--- config.mk ---
export PLATFORM = ihp-sg13g2
export DESIGN_NAME = fsk_symbol_sequencer
export DESIGN_NICKNAME = d
export VERILOG_FILES = /design/src/rtl/fsk_seq_pkg.sv /design/src/rtl/sym_period_timer.sv /design/src/rtl/fsk_symbol_sequencer.sv
export SDC_FILE = /design/constraint.sdc
export NUM_CORES = 1
export LEC_CHECK = 0
export ABC_AREA = 1
export BUFFER_PORTS_ARGS = -buffer_cell sg13g2_buf_2
export CAP_MARGIN = 0
export CORE_MARGIN = 20
export CORE_UTILIZATION = 55
export CTS_BUF_LIST = sg13g2_buf_16
export CTS_CLUSTER_DIAMETER = 60
export DETAILED_ROUTE_END_ITERATION = 16
export PLACE_DENSITY = 0.74
export SKIP_LAST_GASP = 1
export SLEW_MARGIN = 25
export SYNTH_ARGS = -nofsm -noshare
export SYNTH_HDL_FRONTEND = slang
export SYNTH_HIERARCHICAL = 1
export SYNTH_SLANG_ARGS = --single-unit
--- constraint.sdc ---
create_clock -name clk -period 2.59 [get_ports clk]
set_input_delay 0.518 -clock clk [delete_from_list [all_inputs] [get_ports clk]]
set_output_delay 0.518 -clock clk [all_outputs]
set_load 0.05 [all_outputs]
--- src/rtl/fsk_seq_pkg.sv ---
// Shared types and sizing helpers for the FSK symbol sequencer.
package fsk_seq_pkg;

    typedef enum logic [1:0] {
        IDLE  = 2'd0,
        LOAD  = 2'd1,
        ARMED = 2'd2,
        TX    = 2'd3
    } seq_state_e;

    // Bytes needed to carry a full frame; a partly used last byte still counts.
    function automatic int nbytes(input int num_syms, input int sym_bits);
        return (num_syms * sym_bits + 7) / 8;
    endfunction

    function automatic int syms_per_byte(input int sym_bits);
        return 8 / sym_bits;
    endfunction

    // Counter width for values 0..n-1, never narrower than one bit.
    function automatic int idx_width(input int n);
        return (n < 2) ? 1 : $clog2(n);
    endfunction

endpackage

--- src/rtl/sym_period_timer.sv ---
// Symbol-period down-counter: expire marks the last cycle of each period
// and the count auto-reloads so back-to-back symbols have no gap.
module sym_period_timer #(
    parameter int PERIOD_W = 24
) (
    input  logic                clk,
    input  logic                rst_n,
    input  logic                load,
    input  logic                en,
    input  logic [PERIOD_W-1:0] period,
    output logic                expire
);

    logic [PERIOD_W-1:0] period_q, period_d;
    logic [PERIOD_W-1:0] cnt_q, cnt_d;
    logic [PERIOD_W-1:0] period_eff;

    assign period_eff = (period == '0) ? PERIOD_W'(1) : period;

    always_comb begin
        period_d = period_q;
        cnt_d    = cnt_q;
        if (load) begin
            period_d = period_eff;
            cnt_d    = period_eff - PERIOD_W'(1);
        end else if (en) begin
            if (cnt_q == '0) begin
                cnt_d = period_q - PERIOD_W'(1);
            end else begin
                cnt_d = cnt_q - PERIOD_W'(1);
            end
        end
    end

    assign expire = en && !load && (cnt_q == '0);

    always_ff @(posedge clk) begin
        if (!rst_n) begin
            period_q <= PERIOD_W'(1);
            cnt_q    <= '0;
        end else begin
            period_q <= period_d;
            cnt_q    <= cnt_d;
        end
    end

endmodule

--- src/rtl/fsk_symbol_sequencer.sv ---
// Loads a packed M-ary symbol table over the byte config port and plays it
// out one symbol per programmable period, optionally looping as a beacon.
module fsk_symbol_sequencer
    import fsk_seq_pkg::*;
#(
    parameter int NUM_SYMS = 162,
    parameter int SYM_BITS = 2,
    parameter int PERIOD_W = 24
) (
    input  logic                clk,
    input  logic                rst_n,
    input  logic [7:0]          cfg_data_in,
    input  logic                cfg_valid_in,
    input  logic                cfg_start,
    input  logic                tx_start,
    input  logic                tx_abort,
    input  logic                repeat_en,
    input  logic [PERIOD_W-1:0] sym_period,
    output logic [SYM_BITS-1:0] sym_out,
    output logic                sym_strobe,
    output logic                tx_active,
    output logic                tx_done,
    output logic                cfg_loaded,
    output logic                cfg_overflow
);

    localparam int NBYTES        = nbytes(NUM_SYMS, SYM_BITS);
    localparam int SYMS_PER_BYTE = syms_per_byte(SYM_BITS);
    localparam int IDX_W         = idx_width(NUM_SYMS);
    localparam int PTR_W         = idx_width(NBYTES + 1);
    localparam logic [IDX_W-1:0] LAST_IDX = IDX_W'(NUM_SYMS - 1);
    localparam logic [PTR_W-1:0] LAST_PTR = PTR_W'(NBYTES - 1);

    seq_state_e          state_q, state_d;
    logic [PTR_W-1:0]    ptr_q, ptr_d;
    logic [IDX_W-1:0]    idx_q, idx_d;
    logic                loaded_q, loaded_d;
    logic                overflow_q, overflow_d;
    logic                strobe_q, strobe_d;
    logic                done_q, done_d;
    logic                tab_we;
    logic                timer_load;
    logic                timer_expire;

    logic [SYM_BITS-1:0] sym_tab_q [NUM_SYMS];
    logic [SYM_BITS-1:0] sym_tab_d [NUM_SYMS];
    logic [SYM_BITS-1:0] lane_sym  [SYMS_PER_BYTE];

    // Lowest-order bits of each byte hold the earliest symbol.
    for (genvar gi = 0; gi < SYMS_PER_BYTE; gi++) begin : g_lane
        assign lane_sym[gi] = cfg_data_in[gi*SYM_BITS +: SYM_BITS];
    end

    always_comb begin
        state_d    = state_q;
        ptr_d      = ptr_q;
        idx_d      = idx_q;
        loaded_d   = loaded_q;
        overflow_d = overflow_q;
        strobe_d   = 1'b0;
        done_d     = 1'b0;
        tab_we     = 1'b0;
        timer_load = 1'b0;

        unique case (state_q)
            IDLE, ARMED: begin
                if (cfg_start) begin
                    state_d    = LOAD;
                    ptr_d      = '0;
                    loaded_d   = 1'b0;
                    overflow_d = 1'b0;
                end else begin
                    if (cfg_valid_in) overflow_d = 1'b1;
                    if ((state_q == ARMED) && tx_start) begin
                        state_d    = TX;
                        idx_d      = '0;
                        strobe_d   = 1'b1;
                        timer_load = 1'b1;
                    end
                end
            end
            LOAD: begin
                if (cfg_start) begin
                    ptr_d = '0;
                end else if (cfg_valid_in) begin
                    tab_we = 1'b1;
                    ptr_d  = ptr_q + PTR_W'(1);
                    if (ptr_q == LAST_PTR) begin
                        state_d  = ARMED;
                        loaded_d = 1'b1;
                    end
                end
            end
            TX: begin
                if (cfg_valid_in) overflow_d = 1'b1;
                // Abort is checked first so it beats a coincident frame end.
                if (tx_abort) begin
                    state_d = ARMED;
                    idx_d   = '0;
                end else if (timer_expire) begin
                    if (idx_q == LAST_IDX) begin
                        idx_d = '0;
                        if (repeat_en) begin
                            strobe_d = 1'b1;
                        end else begin
                            state_d = ARMED;
                            done_d  = 1'b1;
                        end
                    end else begin
                        idx_d    = idx_q + IDX_W'(1);
                        strobe_d = 1'b1;
                    end
                end
            end
            default: state_d = IDLE;
        endcase
    end

    always_comb begin
        sym_tab_d = sym_tab_q;
        if (tab_we) begin
            for (int i = 0; i < NUM_SYMS; i++) begin
                if (ptr_q == PTR_W'(i / SYMS_PER_BYTE)) begin
                    sym_tab_d[i] = lane_sym[i % SYMS_PER_BYTE];
                end
            end
        end
    end

    // Table contents survive reset; cfg_loaded alone gates their use.
    always_ff @(posedge clk) begin
        sym_tab_q <= sym_tab_d;
    end

    always_ff @(posedge clk) begin
        if (!rst_n) begin
            state_q    <= IDLE;
            ptr_q      <= '0;
            idx_q      <= '0;
            loaded_q   <= 1'b0;
            overflow_q <= 1'b0;
            strobe_q   <= 1'b0;
            done_q     <= 1'b0;
        end else begin
            state_q    <= state_d;
            ptr_q      <= ptr_d;
            idx_q      <= idx_d;
            loaded_q   <= loaded_d;
            overflow_q <= overflow_d;
            strobe_q   <= strobe_d;
            done_q     <= done_d;
        end
    end

    sym_period_timer #(
        .PERIOD_W (PERIOD_W)
    ) u_timer (
        .clk    (clk),
        .rst_n  (rst_n),
        .load   (timer_load),
        .en     (state_q == TX),
        .period (sym_period),
        .expire (timer_expire)
    );

    assign tx_active    = (state_q == TX);
    assign sym_out      = (state_q == TX) ? sym_tab_q[idx_q] : '0;
    assign sym_strobe   = strobe_q;
    assign tx_done      = done_q;
    assign cfg_loaded   = loaded_q;
    assign cfg_overflow = overflow_q;

endmodule
# --- After elaboration in Yosys (flattened, before gate mapping) ---
# Cells that the tools add are included.
totals:
  ff_bits: 392
  inputBits: 39
  out_inout_bits: 7
  elab_cells: 343
classes:
  n_addsub: 5
  n_lt_le_gt_ge: 1
  n_eq_ne: 55
  mux: 48
  bitwise: 5
  n_reduce_logical: 58
ops:
  columns: ["operator", "count"]
  rows:
  - ["6-bit by 5-bit equality test with 1-bit output, second input constant", 16]
  - ["24-bit two-way mux", 4]
  - ["2-bit AND reduction", 41]
  - ["24-bit by 1-bit subtractor with 24-bit output, second input constant", 3]
  - ["6-bit equality test, second input constant", 9]
  - ["6-bit by 4-bit equality test with 1-bit output, second input constant", 8]
  - ["24-bit logical NOT", 2]
  - ["8-bit two-way mux", 5]
  - ["6-bit by 3-bit equality test with 1-bit output, second input constant", 4]
  - ["2-bit two-way mux", 12]
  - ["6-bit two-way mux", 3]
  - ["1-bit two-way mux", 17]
  - ["2-bit binary-select mux with 8-bit select", 1]
  - ["8-bit one-hot mux with 2 select lines", 1]
  - ["3-bit != test, second input constant", 5]
  - ["6-bit by 2-bit equality test with 1-bit output, second input constant", 2]
  - ["2-bit != test, second input constant", 6]
  - ["6-bit one-hot mux with 2 select lines", 1]
  - ["9-bit >= comparator, second input constant", 1]
  - ["8-bit NOT with 9-bit output", 1]
  - ["8-bit by 1-bit adder with 8-bit output, second input constant", 1]
  - ["8-bit equality test, second input constant", 1]
  - ["7-bit AND reduction", 1]
  - ["6-bit by 1-bit adder with 6-bit output, second input constant", 1]
  - ["16 further kinds", 26]

# --- Longest topological paths before layout ---
# Gate-level depths: netlist of run 1.
logic_depth:
  word_depth: 11
  mapped_depth: 21
  depth_no_buf: 19

# --- Modules after synthesis ---
# Netlist of run 1, hierarchy kept.
modules_own_cells:
  columns: ["module", "instances", "cells_each", "area_per_inst_um2", "seq_area_each_um2"]
  rows:
  - ["fsk_symbol_sequencer", 1, 1953, 30849.5, 16852.1]
  - ["sym_period_timer", 1, 400, 5318.0, 2351.5]

# --- Least setup slack after synthesis of run 1 ---
# OpenSTA, ideal clock, no wires.
synth_path:
  kind: "input to register"
  start: "input cfg_start"
  end: "register u_timer.cnt_q[20]"
  setup_time_ns: 0.121
  t_arrival_ns: 2.150
  t_required_ns: 2.469
  slack_ns: 0.320
  cell_stages: 19
  n_path_buf: 2
  cell_sequence: "nor2_1 > nand2b_1 > inv_1 > buf_8 > inv_4 > buf_8 > a21oi_2 > nor2b_2 > nand3_1 > nor3_2 > nand4_1 > nor2_2 > nand2_2 > inv_2 > nand2_2 > nor2_2 > nor2_1 > nor2b_2 > nor2_1"
synth_via:
  elab_chain_len: 3
  elab_cells_between_ends: 4
  cone_classes: "mux: 3; reduce/logical: 1"
synth_rtl:
  columns: ["item", "line", "text"]
  rows:
  - ["start, declared", "fsk_symbol_sequencer.sv:14", "input logic cfg_start,"]
  - ["1-bit two-way mux *", "fsk_symbol_sequencer.sv:67", "if (cfg_start) begin"]
  - ["1-bit two-way mux *", "fsk_symbol_sequencer.sv:65", "unique case (state_q)"]
  - ["via timer_load", "fsk_symbol_sequencer.sv:42", "logic timer_load;"]
  - ["24-bit two-way mux / 2-bit nonzero test (equally long branches)", null, null]
  - ["end signal, assigned", "sym_period_timer.sv:43", "cnt_q <= cnt_d;"]
  - ["end, declared", "sym_period_timer.sv:15", "logic [PERIOD_W-1:0] cnt_q, cnt_d;"]
# The timed path passes the listed nets; every way through them passes the cells marked *.
# A chain may end at the register's enable or synchronous reset.

# --- Worst setup path in the final report of run 1 ---
layout_path:
  start: "register idx_q[1]"
  end: "output sym_out[1]"
layout_via:
  elab_chain_len: 5
layout_rtl:
  columns: ["item", "line", "text"]
  rows:
  - ["start, declared", "fsk_symbol_sequencer.sv:36", "logic [IDX_W-1:0] idx_q, idx_d;"]
  - ["start signal, assigned", "fsk_symbol_sequencer.sv:147", "idx_q <= idx_d;"]
  - ["8-bit NOT with 9-bit output (not written as such)", "fsk_symbol_sequencer.sv:167", "assign sym_out = (state_q == TX) ? sym_tab_q[idx_q] : '0;"]
  - ["2-bit binary-select mux with 8-bit select", "fsk_symbol_sequencer.sv:167", null]
  - ["2-bit two-way mux (not written as such) (2 in a row)", "fsk_symbol_sequencer.sv:167", null]
  - ["2-bit two-way mux", "fsk_symbol_sequencer.sv:167", null]
  - ["end, declared", "fsk_symbol_sequencer.sv:19", "output logic [SYM_BITS-1:0] sym_out,"]
# Every way passes these cells. The select of a mux whose other input is x is not followed.

==> impl_metrics.py, run 1 <==
metrics = {
    "critical_path": {
        "cp.arrival_ps": 1910,
        "reg2reg_slack_ps": 270,
        "r2r_cells": 20,
        "crit_fanout": 8,
        "path_class": "reg2out",
        "crit_path_end_kind": "primary output",
        "rr_startpoint": "state_q[0]",
        "crit_required_ps": 2070,
        "timing.rr.end": "u_timer/cnt_q[20]",
        "cp-start-kind": "flip-flop",
    },
    "sta": {
        "hold_viol": 0,
        "drv_fanout": 0,
        "report.final.setup_viol": 0,
        "worst_pin_slew_ps": 387.4,
        "fmax_mhz": 412.4,
        "finClkSkew_ps": 8.780,
        "fin_crit_sh": 0.9362,
        "relSlewSlack": 0.8455,
        "finalCriticalPeriod_ps": 2425,
        "layout_setup_ws_ps": 165.1,
        "rsz0062_at_grt": "yes",
        "tns_ps": 0,
        "drv_slew": 0,
    },
    "logic_synthesis": {
        "synth-seq-cells": 392,
        "ys.flop_type": "dfrbpq_1",
        "synthTopCellsByArea": "dfrbpq_1 (53%), nand2_1 (11%), o21ai_1 (9.6%), a21oi_1 (4.1%), nand3_1 (3.7%)",
        "synthCells": 2353,
        "synth_seq_area_share": 0.5310,
        "synth_top_area_share": 0.5310,
        "syn-cell-area_um2": 36170,
        "yosysWarnings": 4,
        "ys_types": 35,
        "avgSynthCellArea_um2": 15.37,
        "synth_most_common_cell": "nand2_1",
        "synth_common_cells": "nand2_1 (534), dfrbpq_1 (392), o21ai_1 (381), nor2_1 (176), a21oi_1 (163)",
        "post-synth-top-area-cell": "dfrbpq_1",
    },
    "floorplan": {
        "row_count": 67,
        "io_pins": 46,
        "die_x_um": 296.4,
        "core_region_area_um2": 64790,
        "die-area_um2": 87880,
        "n_tap_cell": 0,
        "initial_core_util": 0.5582,
        "dieHeight_um": 296.4,
    },
    "placement": {
        "gp_congestion": 0.5232,
        "portBuffers": 45,
        "place_ws_ps": -57.07,
        "placedCellCount": 2895,
        "dp_hpwl_um": 55880,
    },
    "job": {
        "max_cap_violations": 0,
    },
    "routing": {
        "ant_nets": 0,
        "metal2_length_um": 37330,
        "drt_iter0_drc": 949,
        "post_drt_via_cell_ratio": 5.831,
        "metal4WireLength_um": 3700,
        "first_pass_iters": 5,
        "drt_wl_total_um": 74070,
        "dr_wl_metal3_um": 32940,
        "via_count": 17352,
        "top_layer": "Metal5",
        "drc": 0,
        "wire_per_inst_um": 24.89,
    },
    "layout": {
        "fill_cells": 3252,
        "drive_gt1_frac": 0.09845,
        "fin_cells": 2976,
        "syn2layout_area_growth_pct": 18.76,
        "fin_nets": 3002,
        "antenna_cells": 0,
        "final_util": 0.6629,
    },
    "clock_tree": {
        "hold_buffers": 0,
        "cts_tree": "built",
        "cts_buffers": 61,
        "clkLatencyLatePin_ps": 290,
        "cts.clk_slew.worst_paths_ps": 20,
        "h-tree-depth": 3,
        "clockBufferDepth": 3,
        "cts-root-buf": "buf_16",
        "clock-sinks": 392,
    },
    "global_route": {
        "grtUsageTotal": 0.1083,
        "grt_pass1_wl_um": 114300,
        "grt_pass1_vias": 17108,
        "gr-total-overflow": 0,
        "grt_max_degree": 9,
        "grt_antenna_before_repair": 0,
    },
    "run_status": {
        "status": "finished, final reports clean",
    },
    "worst_hold_path": {
        "hold_start": "sym_tab_q[146]",
        "worstHoldPathType": "reg2reg",
        "worstHoldPathCells": 2,
        "whs_endpoint": "sym_tab_q[146]",
    },
    "power_and_ir_drop": {
        "leakagePower_nw": 1588,
        "ir_worst_vdd_mv": 9.908,
        "powerDensity_nw_per_um2": 364.0,
    },
}
state kept, by name, indices dropped and copies added (netlist names), 2 cells and up:
signal,count
state_q,2
u_timer/period_q,24
u_timer/cnt_q,24
sym_tab_q,324
idx_q,8
ptr_q,6
timing repair:
| action | CTS | global route |
|---|---|---|
| setup buffers | 0 | 5 |
| endpoints found under the setup margin | 2 | 2 |
| pin swaps | 0 | 4 |
| resized for setup | 22 | 51 |
| cloned | 0 | 0 |
area by class of cell:
type | instances | area, um2 | area share
clock buffer | 66 | 2994 | 0.06970
clock inverter | 10 | 74.39 | 0.001732
inverter | 125 | 762.0 | 0.01774
multi-input combinational | 1681 | 14340 | 0.3338
sequential | 392 | 19210 | 0.4472
tie | 392 | 2845 | 0.06624
timing repair buffer | 310 | 2732 | 0.06362
cell usage in the layout (no fill, tap or decap), types with 98 or more instances in the layout:
cell,instances
nor2_1,172
tiehi,392
dfrbpq_1,389
o21ai_1,381
nand2_1,532
buf_1,201
a21oi_1,158
nand2b_1,98
inv_1,107
nand3_1,147
how the worst max path moves through the flow:
stage          depth (start not counted)           endpoint       from
3_5_place_dp                          21  u_timer/cnt_q[20]  cfg_start
6_report                              13         sym_out[1]   idx_q[1]
3_3_place_gp                          21  u_timer/cnt_q[20]  cfg_start
2_1_floorplan                         19  u_timer/cnt_q[20]  cfg_start
5_1_grt                               13         sym_out[0]   idx_q[1]
4_1_cts                               15         sym_out[1]   idx_q[0]
metrics by stage:
stage	instance area (um2)	total power, mW	hold slack (ps)
after detailed placement	39540	10.07	278.5
after global routing	42950	16.06	296.2
after global placement	39540	10.05	275.3
final	42950	15.63	285.8
after floorplan	39000	9.693	264.7
after CTS	42690	15.64	287.0
worst max-delay path, stage by stage (launching register included):
cell and delay (ps):
dfrbpq_2 230, inv_4 60, nor2_2 110, buf_8 110
buf_1 180, a21oi_1 110, nand3_1 60, nand3_1 110
nand3_1 90, nand3_1 130, nand2_1 70, nand2_1 80
a21oi_2 140, buf_8 130
power breakdown:
group | total, mW | switching (mW) | internal [mW]
clock | 5.57 | 1.85 | 3.72
combinational | 1.49 | 1.01 | 0.476
sequential | 8.57 | 0.0900 | 8.48
total | 15.6 | 2.95 | 12.7
cell families (layout without fill, tap and decap cells):
group,count (synthesis),in the layout,share of synthesized area
flip-flops,392,392,0.5310
buffers and inverters,278,511,0.07364
AND/OR/NAND/NOR,1100,1100,0.2457
XOR/XNOR,8,8,0.003211
other,2,392,0.0004013
AO/OA/AOI/OAI,573,573,0.1461
per-layer routing:
| metal | track usage | vias up |
|---|---|---|
| Metal2 | 0.2645 | 7937 |
| Metal1 | - | 8892 |
| Metal5 | 0 | - |
| Metal3 | 0.1751 | 513 |
| Metal4 | 0.002768 | 10 |
(Power assumes the default switching activity.)
==> run 2: changes to the inputs <==
==> constraint.sdc (replaced) <==
create_clock -name clk -period 2.59 [get_ports clk]
set_input_delay 0.1295 -clock clk [delete_from_list [all_inputs] [get_ports clk]]
set_output_delay 0.1295 -clock clk [all_outputs]
set_load 0.05 [all_outputs]
==> run 2 against run 1 <==
Compared with the run above: sequential share of layout area up 0.45 points; clock power hardly changed; sequential power about the same; flip-flop and latch count is the same; worst hold slack worse by 230 ps; final cell count shrank 0.17%; cell area decreased by 1.0%; critical path depth up 3; total power up 0.31%; critical path type is now reg2reg; largest cell class unchanged; largest power group unchanged.
==> impl_metrics.py, run 2 (synthesis results as in run 1) <==
metrics = {
    "run_status": {
        "status": "finished, final reports clean",
    },
    "global_route": {
        "grtUsageTotal": 0.1078,
        "metal2_usage": 0.2588,
        "grt_util_metal4": 0.005002,
        "grt_busiest_layer": "Metal2",
        "gr-total-overflow": 0,
        "grt_pass1_vias": 17079,
        "grt_pass1_wl_um": 114500,
        "grt_antenna_before_repair": 0,
        "metal3_usage": 0.1760,
        "grt_max_degree": 9,
    },
    "job": {
        "max_cap_violations": 0,
    },
    "routing": {
        "post_drt_via_cell_ratio": 5.796,
        "metal2_length_um": 37300,
        "wire_per_inst_um": 24.88,
        "via_count": 17219,
        "ant_nets": 0,
        "drt_wl_total_um": 73910,
        "drc": 0,
        "dr_wl_metal3_um": 33260,
        "first_pass_iters": 5,
        "metal4WireLength_um": 3344,
        "drt_iter0_drc": 943,
    },
    "sta": {
        "fin_crit_sh": 0.9132,
        "report.final.setup_viol": 0,
        "layout_setup_ws_ps": 224.9,
        "drv_slew": 0,
        "hold_viol": 0,
        "relSlewSlack": 0.8387,
        "worst_pin_slew_ps": 404.4,
        "finalCriticalPeriod_ps": 2365,
        "fmax_mhz": 422.8,
        "drv_fanout": 0,
        "finClkSkew_ps": 9.842,
    },
    "clock_tree": {
        "clock-sinks": 392,
        "clkLatencyLatePin_ps": 280,
        "cts_buffers": 62,
        "clockBufferDepth": 3,
        "cts_tree": "built",
        "h-tree-depth": 3,
        "cts.clk_slew.worst_paths_ps": 30,
        "cts-root-buf": "buf_16",
    },
    "worst_hold_path": {
        "worstHoldPathType": "in2reg",
        "hold_start": "cfg_data_in[2]",
    },
    "layout": {
        "reg_top3": "sym_tab_q (324), u_timer/cnt_q (24), u_timer/period_q (24)",
        "final_cell_mix": "nand2_1 (534), dfrbpq_1 (392), tiehi (392)",
        "drive_gt1_frac": 0.07842,
        "largest-register": "sym_tab_q",
        "fin_nets": 2994,
        "final_common_cell": "nand2_1",
        "antenna_cells": 0,
        "largest_reg_flops": 324,
        "final_util": 0.6562,
        "syn2layout_area_growth_pct": 17.55,
    },
    "critical_path": {
        "crit_top_cell": "nand2b_1",
        "cp-start-kind": "flip-flop",
        "cp.arrival_ps": 2520,
        "crit_path_start": "state_q[0]",
        "critPathSlowestCell": "nand3_1",
        "crit_fanout": 8,
        "crit_path_end_kind": "flip-flop",
        "critPathMaxStageDelay_ps": 250,
        "rr_startpoint": "state_q[0]",
        "path_class": "reg2reg",
        "path_cells": "nor2_1 -> nand2b_1 -> inv_1 -> inv_4 -> buf_1 -> nor2_1 -> nand2b_1 -> nand3_1 -> nor3_2 -> nand3_1 -> nor3_2 -> nand2b_1 -> nor2_1 -> nand2b_1 -> nand2_1 -> a21oi_1",
        "crit_required_ps": 2740,
    },
    "placement": {
        "gp_congestion": 0.5182,
        "place_ws_ps": 185.1,
        "portBuffers": 45,
        "dp_hpwl_um": 55810,
    },
    "floorplan": {
        "dieHeight_um": 296.4,
        "row_count": 67,
        "n_tap_cell": 0,
        "initial_core_util": 0.5582,
        "die-area_um2": 87880,
        "die_x_um": 296.4,
        "core_region_area_um2": 64790,
        "io_pins": 46,
    },
    "power_and_ir_drop": {
        "ir_worst_vdd_mv": 9.360,
        "leakagePower_nw": 1596,
        "powerDensity_nw_per_um2": 368.9,
    },
}
[run 2: worst paths after layout]
path                       endpoint  slack (ps)  depth (start not counted)
setup / recovery  u_timer/cnt_q[12]         220                         16
hold / removal       sym_tab_q[136]          50                          3
setup reg to reg  u_timer/cnt_q[12]         220                         16
hold reg to reg       sym_tab_q[26]         290                          2
[run 2: area by class of cell]
class | instances | area [um2]
Multi-Input combinational cell | 1681 | 14290
Clock buffer | 66 | 2994
Fill cell | 3329 | 22280
Tie cell | 392 | 2845
Clock inverter | 14 | 101.6
Inverter | 125 | 756.6
Timing Repair Buffer | 301 | 2330
Sequential cell | 392 | 19200
[run 2: layer usage]
metal / part of all wire / vias up
Metal5: 0.000014 / -
Metal4: 0.045 / 2
Metal3: 0.45 / 478
Metal2: 0.50 / 7873
Metal1: - / 8866
[run 2: critical path: cells and delay by family, from the launching register on]
family | cells | cell delay (ps)
buf+inv | 3 | 330
compound gates | 1 | 70
simple gates | 12 | 1610
flops | 1 | 220
[run 2: metrics by stage]
step | hold slack (ps) | TNS (ps) | total power, mW | std cells | instance area (um2)
2_1_floorplan | 216.6 | 0 | 9.693 | 2743 | 39000
6_report | 54.56 | 0 | 15.68 | 2971 | 42520
5_1_grt | 9.698 | -9.214 | 16.09 | 2971 | 42520
4_1_cts | 8.820 | 0 | 15.62 | 2966 | 42460
3_3_place_gp | 274.5 | 0 | 10.02 | 2885 | 39350
3_5_place_dp | 279.1 | 0 | 10.05 | 2885 | 39350
[run 2: where the power goes]
group	total (mW)	internal, mW	switching [mW]
combinational	1.51	0.505	1.00
clock	5.60	3.73	1.87
sequential	8.57	8.48	0.0911
total	15.7	12.7	2.97
[run 2: timing repair]
item	in CTS	in global routing
hold buffers	1	0
endpoints found under the hold margin	1	0
resized for setup	0	8
endpoints found under the setup margin	0	8
setup buffers	0	5
==> run 3: changes to the inputs <==
- ABC_CLOCK_PERIOD_IN_PS: default -> 2590
- SYNTH_HIERARCHICAL: 1 -> default
==> run 3 against run 2 <==
Compared with the run above: sequential power shrank 0.9%; global-route usage grew 0.18 points; combinational power shrank 41%; worst setup slack lost 47 ps; clock skew shrank 2.3 ps; critical path depth shrank 2; core utilization grew 0.61 points; sequential share of layout area grew 0.87 points; clock-buffer cell count grew 1; non-clock buffer count shrank 3; critical path type is now reg2out; critical endpoint is now sym_out[0]; largest power group unchanged.
==> impl_metrics.py, run 3 <==
metrics = {
    "sta": {
        "drv_fanout": 0,
        "fmax_mhz": 414.5,
        "rsz0062_at_grt": "yes",
        "finalCriticalPeriod_ps": 2413,
        "layout_setup_ws_ps": 177.5,
        "hold_viol": 0,
        "tns_ps": 0,
        "fin_crit_sh": 0.9315,
        "report.final.setup_viol": 0,
        "drv_slew": 0,
        "holdWs_ps": 46.45,
        "worst_pin_slew_ps": 330.6,
        "finClkSkew_ps": 7.516,
        "relSlewSlack": 0.8682,
    },
    "layout": {
        "fin_cells": 2829,
        "reg_top3": "sym_tab_q (324), u_timer.cnt_q (24), u_timer.period_q (24)",
        "fill_cells": 3112,
        "syn2layout_area_growth_pct": 18.79,
        "final_util": 0.6623,
        "finalInstanceArea_um2": 41710,
        "largest-register": "sym_tab_q",
        "register_area_um2": 19210,
        "antenna_cells": 0,
        "drive_gt1_frac": 0.06080,
        "multi_input_area_um2": 13560,
        "fin_nets": 2852,
        "largest_reg_flops": 324,
        "final_common_cell": "nand2_1",
        "final_cell_mix": "nand2_1 (473), tiehi (392), dfrbpq_1 (391)",
    },
    "power_and_ir_drop": {
        "leakagePower_nw": 1554,
        "powerDensity_nw_per_um2": 360.1,
        "ir_worst_vdd_mv": 16.61,
        "finalPower_mw": 15.02,
    },
    "logic_synthesis": {
        "post-synth-top-area-cell": "dfrbpq_1",
        "synthCells": 2268,
        "synth_most_common_cell": "nand2_1",
        "ys_types": 35,
        "synth_common_cells": "nand2_1 (473), dfrbpq_1 (392), o21ai_1 (390), buf_1 (184), nand3_1 (146)",
        "synth-seq-cells": 392,
        "syn-cell-area_um2": 35120,
        "synthTopCellsByArea": "dfrbpq_1 (55%), o21ai_1 (10%), nand2_1 (9.8%), buf_1 (3.8%), nand3_1 (3.8%)",
        "avgSynthCellArea_um2": 15.48,
        "synth_seq_area_share": 0.5469,
        "synth_top_area_share": 0.5469,
        "yosysWarnings": 1,
        "ys.flop_type": "dfrbpq_1",
    },
    "placement": {
        "portBuffers": 45,
        "dp_hpwl_um": 54340,
        "gp_congestion": 0.4595,
        "place_area_um2": 38510,
        "place_ws_ps": -6.876,
        "placedCellCount": 2746,
    },
    "clock_tree": {
        "cts_buffers": 62,
        "cts_tree": "built",
        "cts-root-buf": "buf_16",
        "h-tree-depth": 3,
        "clockBufferDepth": 3,
        "cts.clk_slew.worst_paths_ps": 20,
        "clkLatencyLatePin_ps": 280,
        "clock-sinks": 392,
    },
    "routing": {
        "drc": 0,
        "first_pass_iters": 5,
        "drt_iter0_drc": 1020,
        "post_drt_via_cell_ratio": 5.953,
        "via_count": 16840,
        "wire_per_inst_um": 25.64,
        "drt_wl_total_um": 72550,
        "ant_nets": 0,
    },
    "floorplan": {
        "row_count": 66,
        "die-area_um2": 85660,
        "initial_core_util": 0.5575,
        "core_region_area_um2": 62990,
        "n_tap_cell": 0,
        "die_x_um": 292.7,
        "dieHeight_um": 292.7,
        "io_pins": 46,
    },
    "critical_path": {
        "cp-start-kind": "flip-flop",
        "crit_fanout": 8,
        "cp.arrival_ps": 2280,
        "timing.rr.end": "u_timer.cnt_q[23]",
        "r2r_cells": 18,
        "crit_path_end_kind": "primary output",
        "path_class": "reg2out",
        "crit_required_ps": 2460,
        "rr_startpoint": "state_q[0]",
        "reg2reg_slack_ps": 200,
    },
    "worst_hold_path": {
        "worstHoldPathType": "in2reg",
        "worstHoldPathCells": 3,
        "whs_endpoint": "sym_tab_q[72]",
        "hold_start": "cfg_data_in[2]",
    },
    "global_route": {
        "grtUsageTotal": 0.1097,
        "grt_pass1_wl_um": 112400,
        "grt_pass1_vias": 16652,
        "grt_antenna_before_repair": 0,
        "grt_max_degree": 9,
        "gr-total-overflow": 0,
    },
    "run_status": {
        "status": "finished, final reports clean",
    },
    "job": {
        "max_cap_violations": 0,
    },
}
## run 3: worst max path at each step
stage               startpoint           endpoint
global route          idx_q[0]         sym_out[0]
detailed placement   cfg_start  u_timer.cnt_q[23]
floorplan           state_q[0]  u_timer.cnt_q[23]
finish                idx_q[0]         sym_out[0]
global placement     cfg_start  u_timer.cnt_q[23]
CTS                   idx_q[0]         sym_out[0]
## run 3: kinds of logic after synthesis
group	synth area share
multiplexers	0.004133
AO/OA/AOI/OAI	0.1619
XOR/XNOR	0.003720
buffers and inverters	0.06712
other	0.0002067
flip-flops	0.5469
AND/OR/NAND/NOR	0.2160
## run 3: where the power goes
group / internal (mW) / total, mW / switching (mW)
Clock: 3.78 / 5.65 / 1.87
Sequential: 8.43 / 8.49 / 0.0622
Combinational: 0.280 / 0.885 / 0.604
Total: 12.5 / 15.0 / 2.54
## run 3: critical path, stage by stage (launching register included)
cell,delay (ps)
dfrbpq_2,260
nand2_1,130
inv_2,130
buf_2,190
buf_8,120
buf_2,130
a21oi_1,90
nand3_1,60
nand3_1,120
o21ai_1,100
o21ai_1,150
nand4_1,90
nand3_1,110
a21oi_2,130
buf_4,170
## run 3: what timing repair did
| action | CTS | global route |
|---|---|---|
| hold buffers | 0 | 0 |
| endpoints found under the setup margin | 2 | 9 |
| setup buffers | 0 | 3 |
| pin swaps | 0 | 2 |
| gates resized for setup | 3 | 11 |
## run 3: metal layers
| layer | global-route usage | up-vias | wire length [um] | share of wire |
|---|---|---|---|---|
| Metal1 | - | 8549 | - | - |
| Metal2 | 0.2731 | 7783 | 37660 | 0.52 |
| Metal3 | 0.1740 | 506 | 31730 | 0.44 |
| Metal5 | 0 | - | 22 | 0.00030 |
| Metal4 | 0.001761 | 2 | 3133 | 0.043 |
## run 3: layout make-up
class | instances | area share
Clock buffer | 67 | 0.07285
Multi-Input combinational cell | 1555 | 0.3252
Timing Repair Buffer | 298 | 0.05620
Inverter | 112 | 0.01509
Sequential cell | 392 | 0.4604
Clock inverter | 13 | 0.002088
Tie cell | 392 | 0.06820
